--- src/rtl/seg7_scan_mux.sv ---
// Time-multiplexed 4-digit 7-segment driver with a per-slot ghosting blank and frame-atomic updates.
// Optional build macro SEG7_LEADING_ZERO_BLANK_EN suppresses leading zeros on digits 3..1.
module seg7_scan_mux #(
    parameter int unsigned DWELL        = 100,
    parameter int unsigned BLANK_CYCLES = 2
) (
    input  logic        clk,
    input  logic        reset,
    input  logic        load,
    input  logic [15:0] value,
    input  logic [3:0]  dp_in,
    output logic [6:0]  led_out,
    output logic        dp_out,
    output logic [3:0]  digit_en,
    output logic        frame_done
);

    localparam int unsigned CNT_W = 16;
    localparam logic [CNT_W-1:0] CNT_LAST  = CNT_W'(DWELL - 1);
    localparam logic [CNT_W-1:0] CNT_BLANK = CNT_W'(BLANK_CYCLES);
    localparam logic [6:0]       SEG_OFF   = 7'b1111111;

    logic [CNT_W-1:0] cnt_q, cnt_d;
    logic [1:0]       idx_q, idx_d;
    logic [15:0]      active_q, active_d;
    logic [3:0]       active_dp_q, active_dp_d;
    logic [15:0]      shadow_q, shadow_d;
    logic [3:0]       shadow_dp_q, shadow_dp_d;
    logic             pending_q, pending_d;
    logic [6:0]       led_q, led_d;
    logic             dp_q, dp_d;
    logic [3:0]       digit_en_q, digit_en_d;
    logic             frame_done_q, frame_done_d;

    logic             apply_c;
    logic             off_c;
    logic             lz_blank_c;
    logic [3:0]       nibble_c;

    // BCD to active-low a..g; non-decimal codes light nothing.
    function automatic logic [6:0] decode(input logic [3:0] n);
        logic [6:0] seg;
        unique case (n)
            4'd0:    seg = 7'b0000001;
            4'd1:    seg = 7'b1001111;
            4'd2:    seg = 7'b0010010;
            4'd3:    seg = 7'b0000110;
            4'd4:    seg = 7'b1001100;
            4'd5:    seg = 7'b0100100;
            4'd6:    seg = 7'b0100000;
            4'd7:    seg = 7'b0001111;
            4'd8:    seg = 7'b0000000;
            4'd9:    seg = 7'b0000100;
            default: seg = SEG_OFF;
        endcase
        return seg;
    endfunction

    // Scan sequencing, shadow/active update, and outputs aligned to the next scan position.
    always_comb begin
        cnt_d        = cnt_q + CNT_W'(1);
        idx_d        = idx_q;
        active_d     = active_q;
        active_dp_d  = active_dp_q;
        shadow_d     = shadow_q;
        shadow_dp_d  = shadow_dp_q;
        pending_d    = pending_q;
        led_d        = SEG_OFF;
        dp_d         = 1'b0;
        digit_en_d   = 4'b0000;
        frame_done_d = 1'b0;
        lz_blank_c   = 1'b0;
        nibble_c     = 4'd0;

        apply_c = (idx_q == 2'd3) && (cnt_q == CNT_LAST);

        if (cnt_q == CNT_LAST) begin
            cnt_d = '0;
            idx_d = idx_q + 2'd1;
        end

        if (load) begin
            shadow_d    = value;
            shadow_dp_d = dp_in;
            pending_d   = 1'b1;
        end

        // A load landing on the apply edge bypasses the shadow entirely.
        if (apply_c) begin
            if (load) begin
                active_d    = value;
                active_dp_d = dp_in;
            end else if (pending_q) begin
                active_d    = shadow_q;
                active_dp_d = shadow_dp_q;
            end
            pending_d = 1'b0;
        end

        nibble_c = active_d[{idx_d, 2'b00} +: 4];

`ifdef SEG7_LEADING_ZERO_BLANK_EN
        unique case (idx_d)
            2'd3:    lz_blank_c = (active_d[15:12] == 4'd0);
            2'd2:    lz_blank_c = (active_d[15:8]  == 8'd0);
            2'd1:    lz_blank_c = (active_d[15:4]  == 12'd0);
            default: lz_blank_c = 1'b0;
        endcase
        lz_blank_c = lz_blank_c && !active_dp_d[idx_d];
`else
        lz_blank_c = 1'b0;
`endif

        off_c = (cnt_d < CNT_BLANK) || lz_blank_c;

        if (!off_c) begin
            digit_en_d = 4'(4'b0001 << idx_d);
            led_d      = decode(nibble_c);
            dp_d       = active_dp_d[idx_d];
        end

        frame_done_d = (idx_d == 2'd3) && (cnt_d == CNT_LAST);
    end

    always_ff @(posedge clk) begin
        if (reset) begin
            cnt_q        <= '0;
            idx_q        <= 2'd0;
            active_q     <= 16'h0000;
            active_dp_q  <= 4'b0000;
            shadow_q     <= 16'h0000;
            shadow_dp_q  <= 4'b0000;
            pending_q    <= 1'b0;
            led_q        <= SEG_OFF;
            dp_q         <= 1'b0;
            digit_en_q   <= 4'b0000;
            frame_done_q <= 1'b0;
        end else begin
            cnt_q        <= cnt_d;
            idx_q        <= idx_d;
            active_q     <= active_d;
            active_dp_q  <= active_dp_d;
            shadow_q     <= shadow_d;
            shadow_dp_q  <= shadow_dp_d;
            pending_q    <= pending_d;
            led_q        <= led_d;
            dp_q         <= dp_d;
            digit_en_q   <= digit_en_d;
            frame_done_q <= frame_done_d;
        end
    end

    assign led_out    = led_q;
    assign dp_out     = dp_q;
    assign digit_en   = digit_en_q;
    assign frame_done = frame_done_q;

endmodule

--- config.mk ---
export PLATFORM = asap7
export DESIGN_NAME = seg7_scan_mux
export DESIGN_NICKNAME = d
export VERILOG_FILES = /design/src/rtl/seg7_scan_mux.sv
export SDC_FILE = /design/constraint.sdc
export NUM_CORES = 1
export LEC_CHECK = 0
export ABC_AREA = 1
export BUFFER_PORTS_ARGS = -buffer_cell BUFx4_ASAP7_75t_R
export CORE_ASPECT_RATIO = 1.5
export CORE_MARGIN = 1
export CORE_UTILIZATION = 30
export CORNER = TC
export DETAILED_ROUTE_END_ITERATION = 6
export GPL_ROUTABILITY_DRIVEN = 1
export PLACE_DENSITY = 0.6
export SLEW_MARGIN = 20
export SYNTH_ARGS = -nofsm -noshare
export SYNTH_HDL_FRONTEND = slang
export SYNTH_SLANG_ARGS = --single-unit
--- constraint.sdc ---
# times in ps, capacitances in fF
create_clock -name clk -period 480 [get_ports clk]
set_input_delay 96 -clock clk [delete_from_list [all_inputs] [get_ports clk]]
set_output_delay 96 -clock clk [all_outputs]
set_load 0.5 [all_outputs]
Word-level counts from Yosys, hierarchy flattened:

Memories as Yosys holds them, arrays and structs flattened. A register that Yosys moved wholly into a read port is not among the register bits.
Index checks and enable logic that the tools add are counted.

* divide/modulo/power cells: 0
* bitwise gates (word level): 0
* add/sub/neg operators: 2
* $mul: 0
* $lt $le $gt $ge: 2
* equality and inequality tests: 4
* shift operators: 2
* reductions and logical operators: 4
* muxes and demuxes: 10

Operators with widths (number)
* 16-bit 2-to-1 mux: 4
* 16-bit by 7-bit equality test with 1-bit output, second input constant: 2
* 16-bit by 1-bit adder with 16-bit output, second input constant: 1
* 16-bit by 2-bit < comparator with 1-bit output, second input constant: 1
* 16-bit by 5-bit variable part select with 4-bit output: 1
* 4-bit 2-to-1 mux: 3
* 2-bit equality test, second input constant: 2
* 2-bit OR reduction: 2
* 1-bit by 2-bit left shift with 4-bit output, first input constant: 1
* 2-bit by 3-bit < comparator with 1-bit output, second input constant: 1
* 2-bit by 1-bit adder with 2-bit output, second input constant: 1
* 1-bit binary-select mux with 2-bit select: 1
* 1-bit logical AND: 2
* 2-bit 2-to-1 mux: 1
* 1-bit 2-to-1 mux: 1

* bits in latches: 0
* input port bits: 23
* output and inout bits: 13
* memory bits (read-only): 112
* memory bits (writable): 0
* register bits: 65
* memories kept: 1

Memories
* (no name shown): words 16, width 7, read ports 1, clocked after Yosys merged registers in 1, wr ports 0, line 43 `unique case (n)`

Logic depth before layout (Yosys ltp):

Gate-level depths: netlist (run 1).

* depth in word-level cells: 5
* depth in mapped cells: 16

Worst setup path before layout (run 1):

No wires, ideal clock.

* path kind: input port to flip-flop
* start point: input port load
* end point: register led_q[0] (netlist: led_out[0])
* stages on the path: 11
* library setup time: 20.2 ps
* buffers on the path: 2
* data arrival time: 366.3 ps
* data required time: 459.8 ps
* setup slack: 93.5 ps
* cells stage by stage: BUFx2 INVx1 BUFx2 AOI21x1 NOR2x1 OAI21x1 NAND3x1 NAND2x2 INVx2 AOI21x1 NAND3x2

* cells in the longest elaborated chain, start to end: 3

RTL lines
* from (decl): line 9 `input logic load,`
* 16-bit 2-to-1 mux: line 90 `if (load) begin`
* 16-bit 2-to-1 mux: line 89 `if (apply_c) begin`
* 16-bit by 5-bit variable part select with 4-bit output: line 100 `nibble_c = active_d[{idx_d, 2'b00} +: 4];`
* to (decl): line 30 `logic [6:0] led_q, led_d;`

No other way between the ends.
A chain may end at the register's enable or synchronous reset.

Worst setup path in the final report (run 1):

* start point: register cnt_q[6]
* end point: register led_q[0] (netlist: led_out[0])

* cells in the longest elaborated chain, start to end: 4
* elaborated cells on any way between the ends: 9
* classes of those cells: add/sub: 1; order compare: 1; eq/ne: 1; shift: 1; mux: 3; reduce/logical: 2

RTL lines
* from (decl): line 23 `logic [CNT_W-1:0] cnt_q, cnt_d;`
* from (signal assigned): line 139 `cnt_q <= cnt_d;`
* 16-bit by 1-bit adder with 16-bit output / 16-bit by 7-bit equality test with 1-bit output (equally long branches): line 61, 75, 77
* 16-bit 2-to-1 mux / 1-bit logical AND (equally long branches): line 77, 75
* 16-bit by 2-bit < comparator with 1-bit output / 16-bit 2-to-1 mux (equally long branches): line 114, 89
* 2-bit OR reduction (no line) / 16-bit by 5-bit variable part select with 4-bit output (equally long branches)

Several ways; a longest one is shown, not always the timed one.

==> impl_metrics.json, run 1 <==
{
  "drtPass1Iterations": 2,
  "hold_path.class": "reg -> reg",
  "synth.top_cell.area_share_pct": 32.3,
  "grt_max_degree": 43,
  "rr_worst_depth": 11,
  "ys_top_cells_by_count": "NOR2x1, DFFHQNx1, INVx1",
  "status": "completed",
  "pwr-share-seq_pct": 49.2,
  "gp_congestion": 0.539,
  "ys_seq_elements": 72,
  "grt_usage_pct": 5.34,
  "pwr_density_cell_nw_per_um2": 5230,
  "numPortBuffers": 35,
  "dp_hpwl_um": 887,
  "coreArea_um2": 214,
  "p_total_mw": 0.381,
  "dp_cells": 683,
  "routedWlPerCell_um": 1.70,
  "p_leak_nw": 66.7,
  "postCtsHoldBufs": 0,
  "ys.flop_type": "DFFHQNx1",
  "final.min_clock_period_ps": 444,
  "layout.nets": 585,
  "timing.hold.ws_ps": 67.9,
  "clkSlewWorstSetupHoldPaths_ps": 24,
  "finalHoldViolCount": 0,
  "startpoint_type": "register",
  "place_ws_ps": 38.0,
  "finClkSkew_ps": 4.93,
  "layout_setup_ws_ps": 36.4,
  "drive_gt1_share_pct": 31.8,
  "vias_per_cell": 5.92,
  "clkSinkCount": 72,
  "setup_tns_ps": 0,
  "cts_tree": "done",
  "p_sw_mw": 0.0914,
  "num-fill-cells": 1044,
  "die_y_um": 20.0,
  "drc": 0,
  "cts_inserted_buffers": 9,
  "cts_setup_buffers": 0,
  "synth_top_area_cell": "DFFHQNx1",
  "routed_wl_mm": 1.19,
  "postPlaceCellArea_um2": 70.7,
  "ys_warn_count": 1,
  "arrival_ps": 492,
  "postSynthCellCount": 535,
  "ys_types": 31,
  "fin_cells": 698,
  "io_pins": 36,
  "slew_headroom_pct": 54.6,
  "htreeDepth": 3,
  "syn_area_um2": 65.1,
  "drt_iter0_drc": 66,
  "final_area_um2": 72.8,
  "grt-ovfl-total": 0,
  "switching_share_pct": 24.0,
  "ir_worst_vdd_uv": 1460,
  "via_count": 4134,
  "clockPowerShare_pct": 38.0,
  "initial_core_util_pct": 30.5,
  "rsz0062_at_grt": "no",
  "grt_pass1_wl_mm": 1.93,
  "antenna_cells": 0,
  "cp-end-kind": "register",
  "synth-seq-area-share_pct": 32.3,
  "final_util_pct": 34.1,
  "clock_path_buffers": 2,
  "die_w_um": 14.0,
  "critical_path_peak_fanout": 12,
  "first_global_vias": 4087,
  "ant_nets": 0,
  "syn-num-nets": 558,
  "ys_top_cells_by_area": "DFFHQNx1, NOR2x1, OA21x2",
  "required_ps": 528,
  "min_path_cells": 2,
  "syn_to_final_growth_pct": 11.8,
  "internal-power_mw": 0.289,
  "seqCellArea_um2": 21.0,
  "setup_violations": 0,
  "syn_avg_cell_area_um2": 0.122,
  "worst_slew_pin_slew_ps": 145,
  "fmax_ghz": 2.25,
  "cap_violations": 0,
  "die_area_um2": 281,
  "period_share_pct": 92.4,
  "crit_type": "reg -> reg",
  "insertion_delay_ps": 64,
  "rows": 66,
  "power_frac_comb_pct": 12.8,
  "synthArstFlopShare_pct": 0,
  "slew_violations": 0,
  "cts_resized": 0,
  "yosysMostFrequentCell": "NOR2x1",
  "cts_root_buf": "BUFx4",
  "multi_input_comb_area_um2": 38.6
}
==> registers in the layout, summed over array words and instances (netlist names) <==
name,cells
active_dp_q,4
frame_done,1
dp_out,1
pending_q,1
led_out,7
active_q,16
idx_q,2
shadow_q,16
shadow_dp_q,4
cnt_q,16
digit_en,4
==> critical path, cell delays in order (launching register included) <==
cell and delay (ps):
DFFHQNx1 83, NOR2x2 30, AND2x2 29, NAND2x1 17
NOR3x1 20, NOR2x1 71, OAI21x1 30, AOI21x1 21
NOR2x2 29, NAND2x2 24, AOI21x1 39, NAND3x2 28
==> area by class of cell <==
type                    count  share of cell area (%)
inverters                  65                    4.05
repair buffers             43                    5.87
flip-flops and latches     72                    28.9
clock buffers              15                    2.85
multi-input cells         371                    53.1
well taps                 132                    5.29
==> logic make-up after synthesis <==
logic type      count (synthesis)  share of synthesized area (%)
xor+xnor                       11                           2.71
compound gates                138                           22.8
simple gates                  221                           33.7
fa+ha+maj                       1                          0.202
buf+inv                        92                           8.36
flops                          72                           32.3
==> power by group through the flow <==
stage,Combinational (mW),Clock (mW),Sequential (mW)
after detailed placement,0.0496,0,0.195
after floorplan,0.0375,0,0.194
after global placement,0.0493,0,0.195
after CTS,0.0498,0.147,0.187
after global routing,0.0520,0.153,0.188
final,0.0489,0.145,0.187
==> layout by cell type (no fill, tap or decap) <==
cell,n
NAND2x1,52
AND3x1,9
NOR3x1,11
NAND3x1,12
BUFx2,1
XOR2x2,7
AOI21x1,30
NOR2x1,74
NOR2x2,5
OR2x2,1
AND2x2,48
OR4x1,1
OA21x2,45
INVx1,62
BUFx4f,2
OAI22x1,1
BUFx3,8
NAND3x2,1
BUFx4,44
AND5x1,1
DFFHQNx1,72
BUFx10,2
OA211x2,1
AO21x1,26
XNOR2x2,4
INVx2,2
AOI211x1,2
NAND2x2,6
INVx6,1
MAJx2,1
BUFx24,1
OAI21x1,33
==> path summary, 6_finish.rpt <==
path                             from                  endpoint  slack (ps)
max               cnt_q[6]$_SDFF_PP0_     led_out[0]$_SDFF_PP1_          36
min reg2reg  shadow_q[4]$_SDFFE_PP0P_  shadow_q[4]$_SDFFE_PP0P_          68
min          shadow_q[4]$_SDFFE_PP0P_  shadow_q[4]$_SDFFE_PP0P_          68
max reg2reg       cnt_q[6]$_SDFF_PP0_     led_out[0]$_SDFF_PP1_          36
==> layer usage <==
metal | vias to the layer above | track usage (%) | wire length, um
M7 | - | 0 | 0
M6 | 0 | 0 | 0
M5 | 0 | 1.75 | 38
M4 | 35 | 1.30 | 47
M3 | 110 | 11.6 | 639
M2 | 2240 | 11.1 | 459
M1 | 1749 | - | -
Power figures use the tool's default switching activity.
==> run 2: changes to the inputs <==
CTS_BUF_LIST = BUFx4_ASAP7_75t_R BUFx8_ASAP7_75t_R BUFx16f_ASAP7_75t_R   (was unset)
==> impl_metrics.json, run 2 (synthesis gave the netlist of run 1 again) <==
{
  "status": "completed",
  "grt_pass1_wl_mm": 1.93,
  "ant_nets": 0,
  "numPortBuffers": 35,
  "grt-ovfl-total": 0,
  "worst_slew_pin_slew_ps": 146,
  "arrival_ps": 492,
  "finalHoldViolCount": 0,
  "fmax_ghz": 2.25,
  "drt_iter0_drc": 94,
  "mostFrequentLayoutCell": "NOR2x1",
  "seqCellArea_um2": 21.0,
  "htreeDepth": 3,
  "pwr_density_cell_nw_per_um2": 5030,
  "routedWlPerCell_um": 1.69,
  "via_count": 4109,
  "drive_gt1_share_pct": 31.8,
  "insertion_delay_ps": 64,
  "initial_core_util_pct": 30.5,
  "p_leak_nw": 66.2,
  "die_y_um": 20.0,
  "cts_root_buf": "BUFx4",
  "clock_path_buffers": 2,
  "rsz0062_at_grt": "no",
  "mostFrequentLayoutCells": "NOR2x1, DFFHQNx1, INVx1",
  "period_share_pct": 92.4,
  "gp_congestion": 0.539,
  "antenna_cells": 0,
  "grt_max_degree": 43,
  "setup_violations": 0,
  "die_area_um2": 281,
  "dp_hpwl_um": 887,
  "timing.hold.ws_ps": 67.9,
  "layout.nets": 585,
  "startpoint_type": "register",
  "crit_type": "reg -> reg",
  "largestRegisters": "active_q (16), cnt_q (16), shadow_q (16)",
  "slew_headroom_pct": 54.3,
  "coreArea_um2": 214,
  "clkSlewWorstSetupHoldPaths_ps": 24,
  "cts_tree": "done",
  "slew_violations": 0,
  "vias_per_cell": 5.89,
  "wl_m4_um": 43,
  "cp-end-kind": "register",
  "cts_setup_buffers": 0,
  "io_pins": 36,
  "grt_usage_pct": 5.32,
  "clkSinkCount": 72,
  "postCtsHoldBufs": 0,
  "setup_tns_ps": 0,
  "rrSetupSlack_ps": 36,
  "num-fill-cells": 1042,
  "die_w_um": 14.0,
  "hold_path.class": "reg -> reg",
  "finClkSkew_ps": 5.07,
  "syn_to_final_growth_pct": 11.4,
  "cap_violations": 0,
  "cts_inserted_buffers": 9,
  "cts_resized": 0,
  "drc": 0,
  "required_ps": 528,
  "m2_length_um": 461,
  "wl_m3_um": 641,
  "routed_wl_mm": 1.18,
  "drtPass1Iterations": 3,
  "multi_input_comb_area_um2": 38.6,
  "critical_path_peak_fanout": 12,
  "final.min_clock_period_ps": 444,
  "ir_worst_vdd_uv": 1390,
  "first_global_vias": 4089,
  "rows": 66
}
[run 2: cell count changes in the layout (fill, tap and decap cells not counted), sizes merged]
cell,previous run,this run
BUF,58,56
INV,65,67
[run 2: final cells by class]
type                    instances  area share [%]
repair buffers                 43            5.89
well taps                     132            5.31
clock inverters                 2           0.161
flip-flops and latches         72            29.0
clock buffers                  13            2.33
multi-input cells             371            53.3
inverters                      65            4.06
[run 2: final timing paths]
kind                                                from                        to  cells past startpoint
worst min-delay path            shadow_q[4]$_SDFFE_PP0P_  shadow_q[4]$_SDFFE_PP0P_                      2
worst max-delay path                 cnt_q[6]$_SDFF_PP0_     led_out[0]$_SDFF_PP1_                     11
worst min register to register  shadow_q[4]$_SDFFE_PP0P_  shadow_q[4]$_SDFFE_PP0P_                      2
worst max register to register       cnt_q[6]$_SDFF_PP0_     led_out[0]$_SDFF_PP1_                     11
[run 2: stage by stage]
step / instances / setup slack, ps / instance area (um2) / power (mW) / util [%]
2_1_floorplan: 535 / 93.5 / 65.1 / 0.232 / -
3_3_place_gp: 683 / 43.2 / 70.7 / 0.244 / 33.1
3_5_place_dp: 683 / 38.0 / 70.7 / 0.244 / 33.1
4_1_cts: 698 / 37.9 / 72.5 / 0.368 / 33.9
5_1_grt: 698 / 18.6 / 72.5 / 0.377 / 33.9
6_report: 698 / 36.3 / 72.5 / 0.365 / 33.9
[run 2: where the power goes]
part           switching, mW  leakage, nW  internal [mW]
Combinational         0.0247         48.0         0.0241
Sequential           0.00327         15.9          0.184
Clock                 0.0625         2.29         0.0662
Total                 0.0905         66.2          0.274
[run 2: critical path, cell delays in order (launching register included)]
cell	delay [ps]
DFFHQNx1	83
NOR2x2	30
AND2x2	29
NAND2x1	17
NOR3x1	21
NOR2x1	72
OAI21x1	30
AOI21x1	21
NOR2x2	29
NAND2x2	24
AOI21x1	39
NAND3x2	28
[run 2: per-layer routing]
metal	share of wire, %	GRT usage (%)
M7	0	0
M6	0	0
M5	3.0	1.68
M4	3.6	1.26
M3	54	11.6
M2	39	11.1
==> run 3: changes to the inputs <==
clock period = 490 ps   (was 480 ps; I/O delays follow)
==> impl_metrics.json, run 3 (synthesis gave the netlist of run 1 again) <==
{
  "cts_tree": "done",
  "via_count": 4089,
  "cap_violations": 0,
  "ir_worst_vdd_uv": 1210,
  "finClkSkew_ps": 5.26,
  "cts_setup_buffers": 0,
  "first_global_vias": 4126,
  "drt_iter0_drc": 81,
  "cts_resized": 0,
  "vias_per_cell": 5.85,
  "cts_root_buf": "BUFx4",
  "clkSlewWorstSetupHoldPaths_ps": 24,
  "dp_hpwl_um": 882,
  "setup_tns_ps": 0,
  "finalHoldViolCount": 0,
  "num-fill-cells": 1023,
  "mostFrequentLayoutCell": "NOR2x1",
  "timing.hold.ws_ps": 68.2,
  "critical_path_peak_fanout": 12,
  "seqCellArea_um2": 21.0,
  "p_leak_nw": 65.8,
  "layout.nets": 585,
  "cp-end-kind": "register",
  "hold_path.class": "reg -> reg",
  "postCtsHoldBufs": 0,
  "pwr_density_cell_nw_per_um2": 4710,
  "coreArea_um2": 214,
  "wl_m3_um": 618,
  "drive_gt1_share_pct": 31.9,
  "slew_headroom_pct": 57.1,
  "slew_violations": 0,
  "m2_length_um": 464,
  "numPortBuffers": 35,
  "clkSinkCount": 72,
  "fmax_ghz": 2.29,
  "routedWlPerCell_um": 1.67,
  "initial_core_util_pct": 30.5,
  "p_total_mw": 0.341,
  "drc": 0,
  "arrival_ps": 487,
  "startpoint_type": "register",
  "setup_violations": 0,
  "cts_inserted_buffers": 9,
  "htreeDepth": 3,
  "crit_type": "reg -> reg",
  "wl_m4_um": 52,
  "antenna_cells": 0,
  "largestRegisters": "active_q (16), cnt_q (16), shadow_q (16)",
  "grt-ovfl-total": 0,
  "mostFrequentLayoutCells": "NOR2x1, DFFHQNx1, INVx1",
  "grt_max_degree": 43,
  "drtPass1Iterations": 2,
  "die_y_um": 20.0,
  "routed_wl_mm": 1.17,
  "worst_slew_pin_slew_ps": 137,
  "rows": 66,
  "insertion_delay_ps": 66,
  "status": "completed",
  "final.min_clock_period_ps": 437,
  "required_ps": 539,
  "syn_to_final_growth_pct": 11.0,
  "clock_path_buffers": 2,
  "grt_pass1_wl_mm": 1.92,
  "gp_congestion": 0.521,
  "grt_usage_pct": 5.30,
  "io_pins": 36,
  "die_area_um2": 281,
  "multi_input_comb_area_um2": 38.6,
  "period_share_pct": 89.3,
  "die_w_um": 14.0,
  "rsz0062_at_grt": "no",
  "ant_nets": 0
}
## run 3: layout make-up
class	count	share of cell area (%)
Inverter	65	4.08
Sequential cell	72	29.1
Multi-Input combinational cell	371	53.5
Clock buffer	10	1.51
Clock inverter	6	0.565
Tap cell	132	5.33
Timing Repair Buffer	43	5.99
## run 3: worst paths after layout
kind	from	endpoint	slack [ps]	cells after the start
worst max-delay path	cnt_q[6]$_SDFF_PP0_	led_out[0]$_SDFF_PP1_	53	11
worst min register to register	shadow_q[4]$_SDFFE_PP0P_	shadow_q[4]$_SDFFE_PP0P_	68	2
worst min-delay path	shadow_q[4]$_SDFFE_PP0P_	shadow_q[4]$_SDFFE_PP0P_	68	2
worst max register to register	cnt_q[6]$_SDFF_PP0_	led_out[0]$_SDFF_PP1_	53	11
## run 3: power by group
part	switching [mW]	total, mW	internal (mW)
Clock	0.0653	0.109	0.0439
Combinational	0.0242	0.0480	0.0238
Sequential	0.00317	0.183	0.180
## run 3: per-layer routing
metal | global-route usage [%] | vias up | share of wire [%]
M4 | 1.45 | 32 | 4.4
M5 | 1.64 | 0 | 2.9
M1 | - | 1751 | -
M3 | 11.4 | 108 | 53
M6 | 0 | 0 | 0
M7 | 0 | - | 0
M2 | 11.0 | 2198 | 40
## run 3: metrics by stage
stage	instance area, um2	std cells	setup slack, ps	utilization, %
after detailed placement	70.7	683	54.2	33.1
after CTS	72.2	699	52.0	33.8
after global routing	72.2	699	29.7	33.8
final	72.2	699	52.7	33.8
after global placement	70.7	683	62.5	33.1
after floorplan	65.1	535	101	-
## run 3: critical path, stage by stage, from the launching register on
cell and delay (ps):
DFFHQNx1 83, NOR2x2 29, AND2x2 29, NAND2x1 17
NOR3x1 20, NOR2x1 69, OAI21x1 30, AOI21x1 22
NOR2x2 28, NAND2x2 25, AOI21x1 39, NAND3x2 28
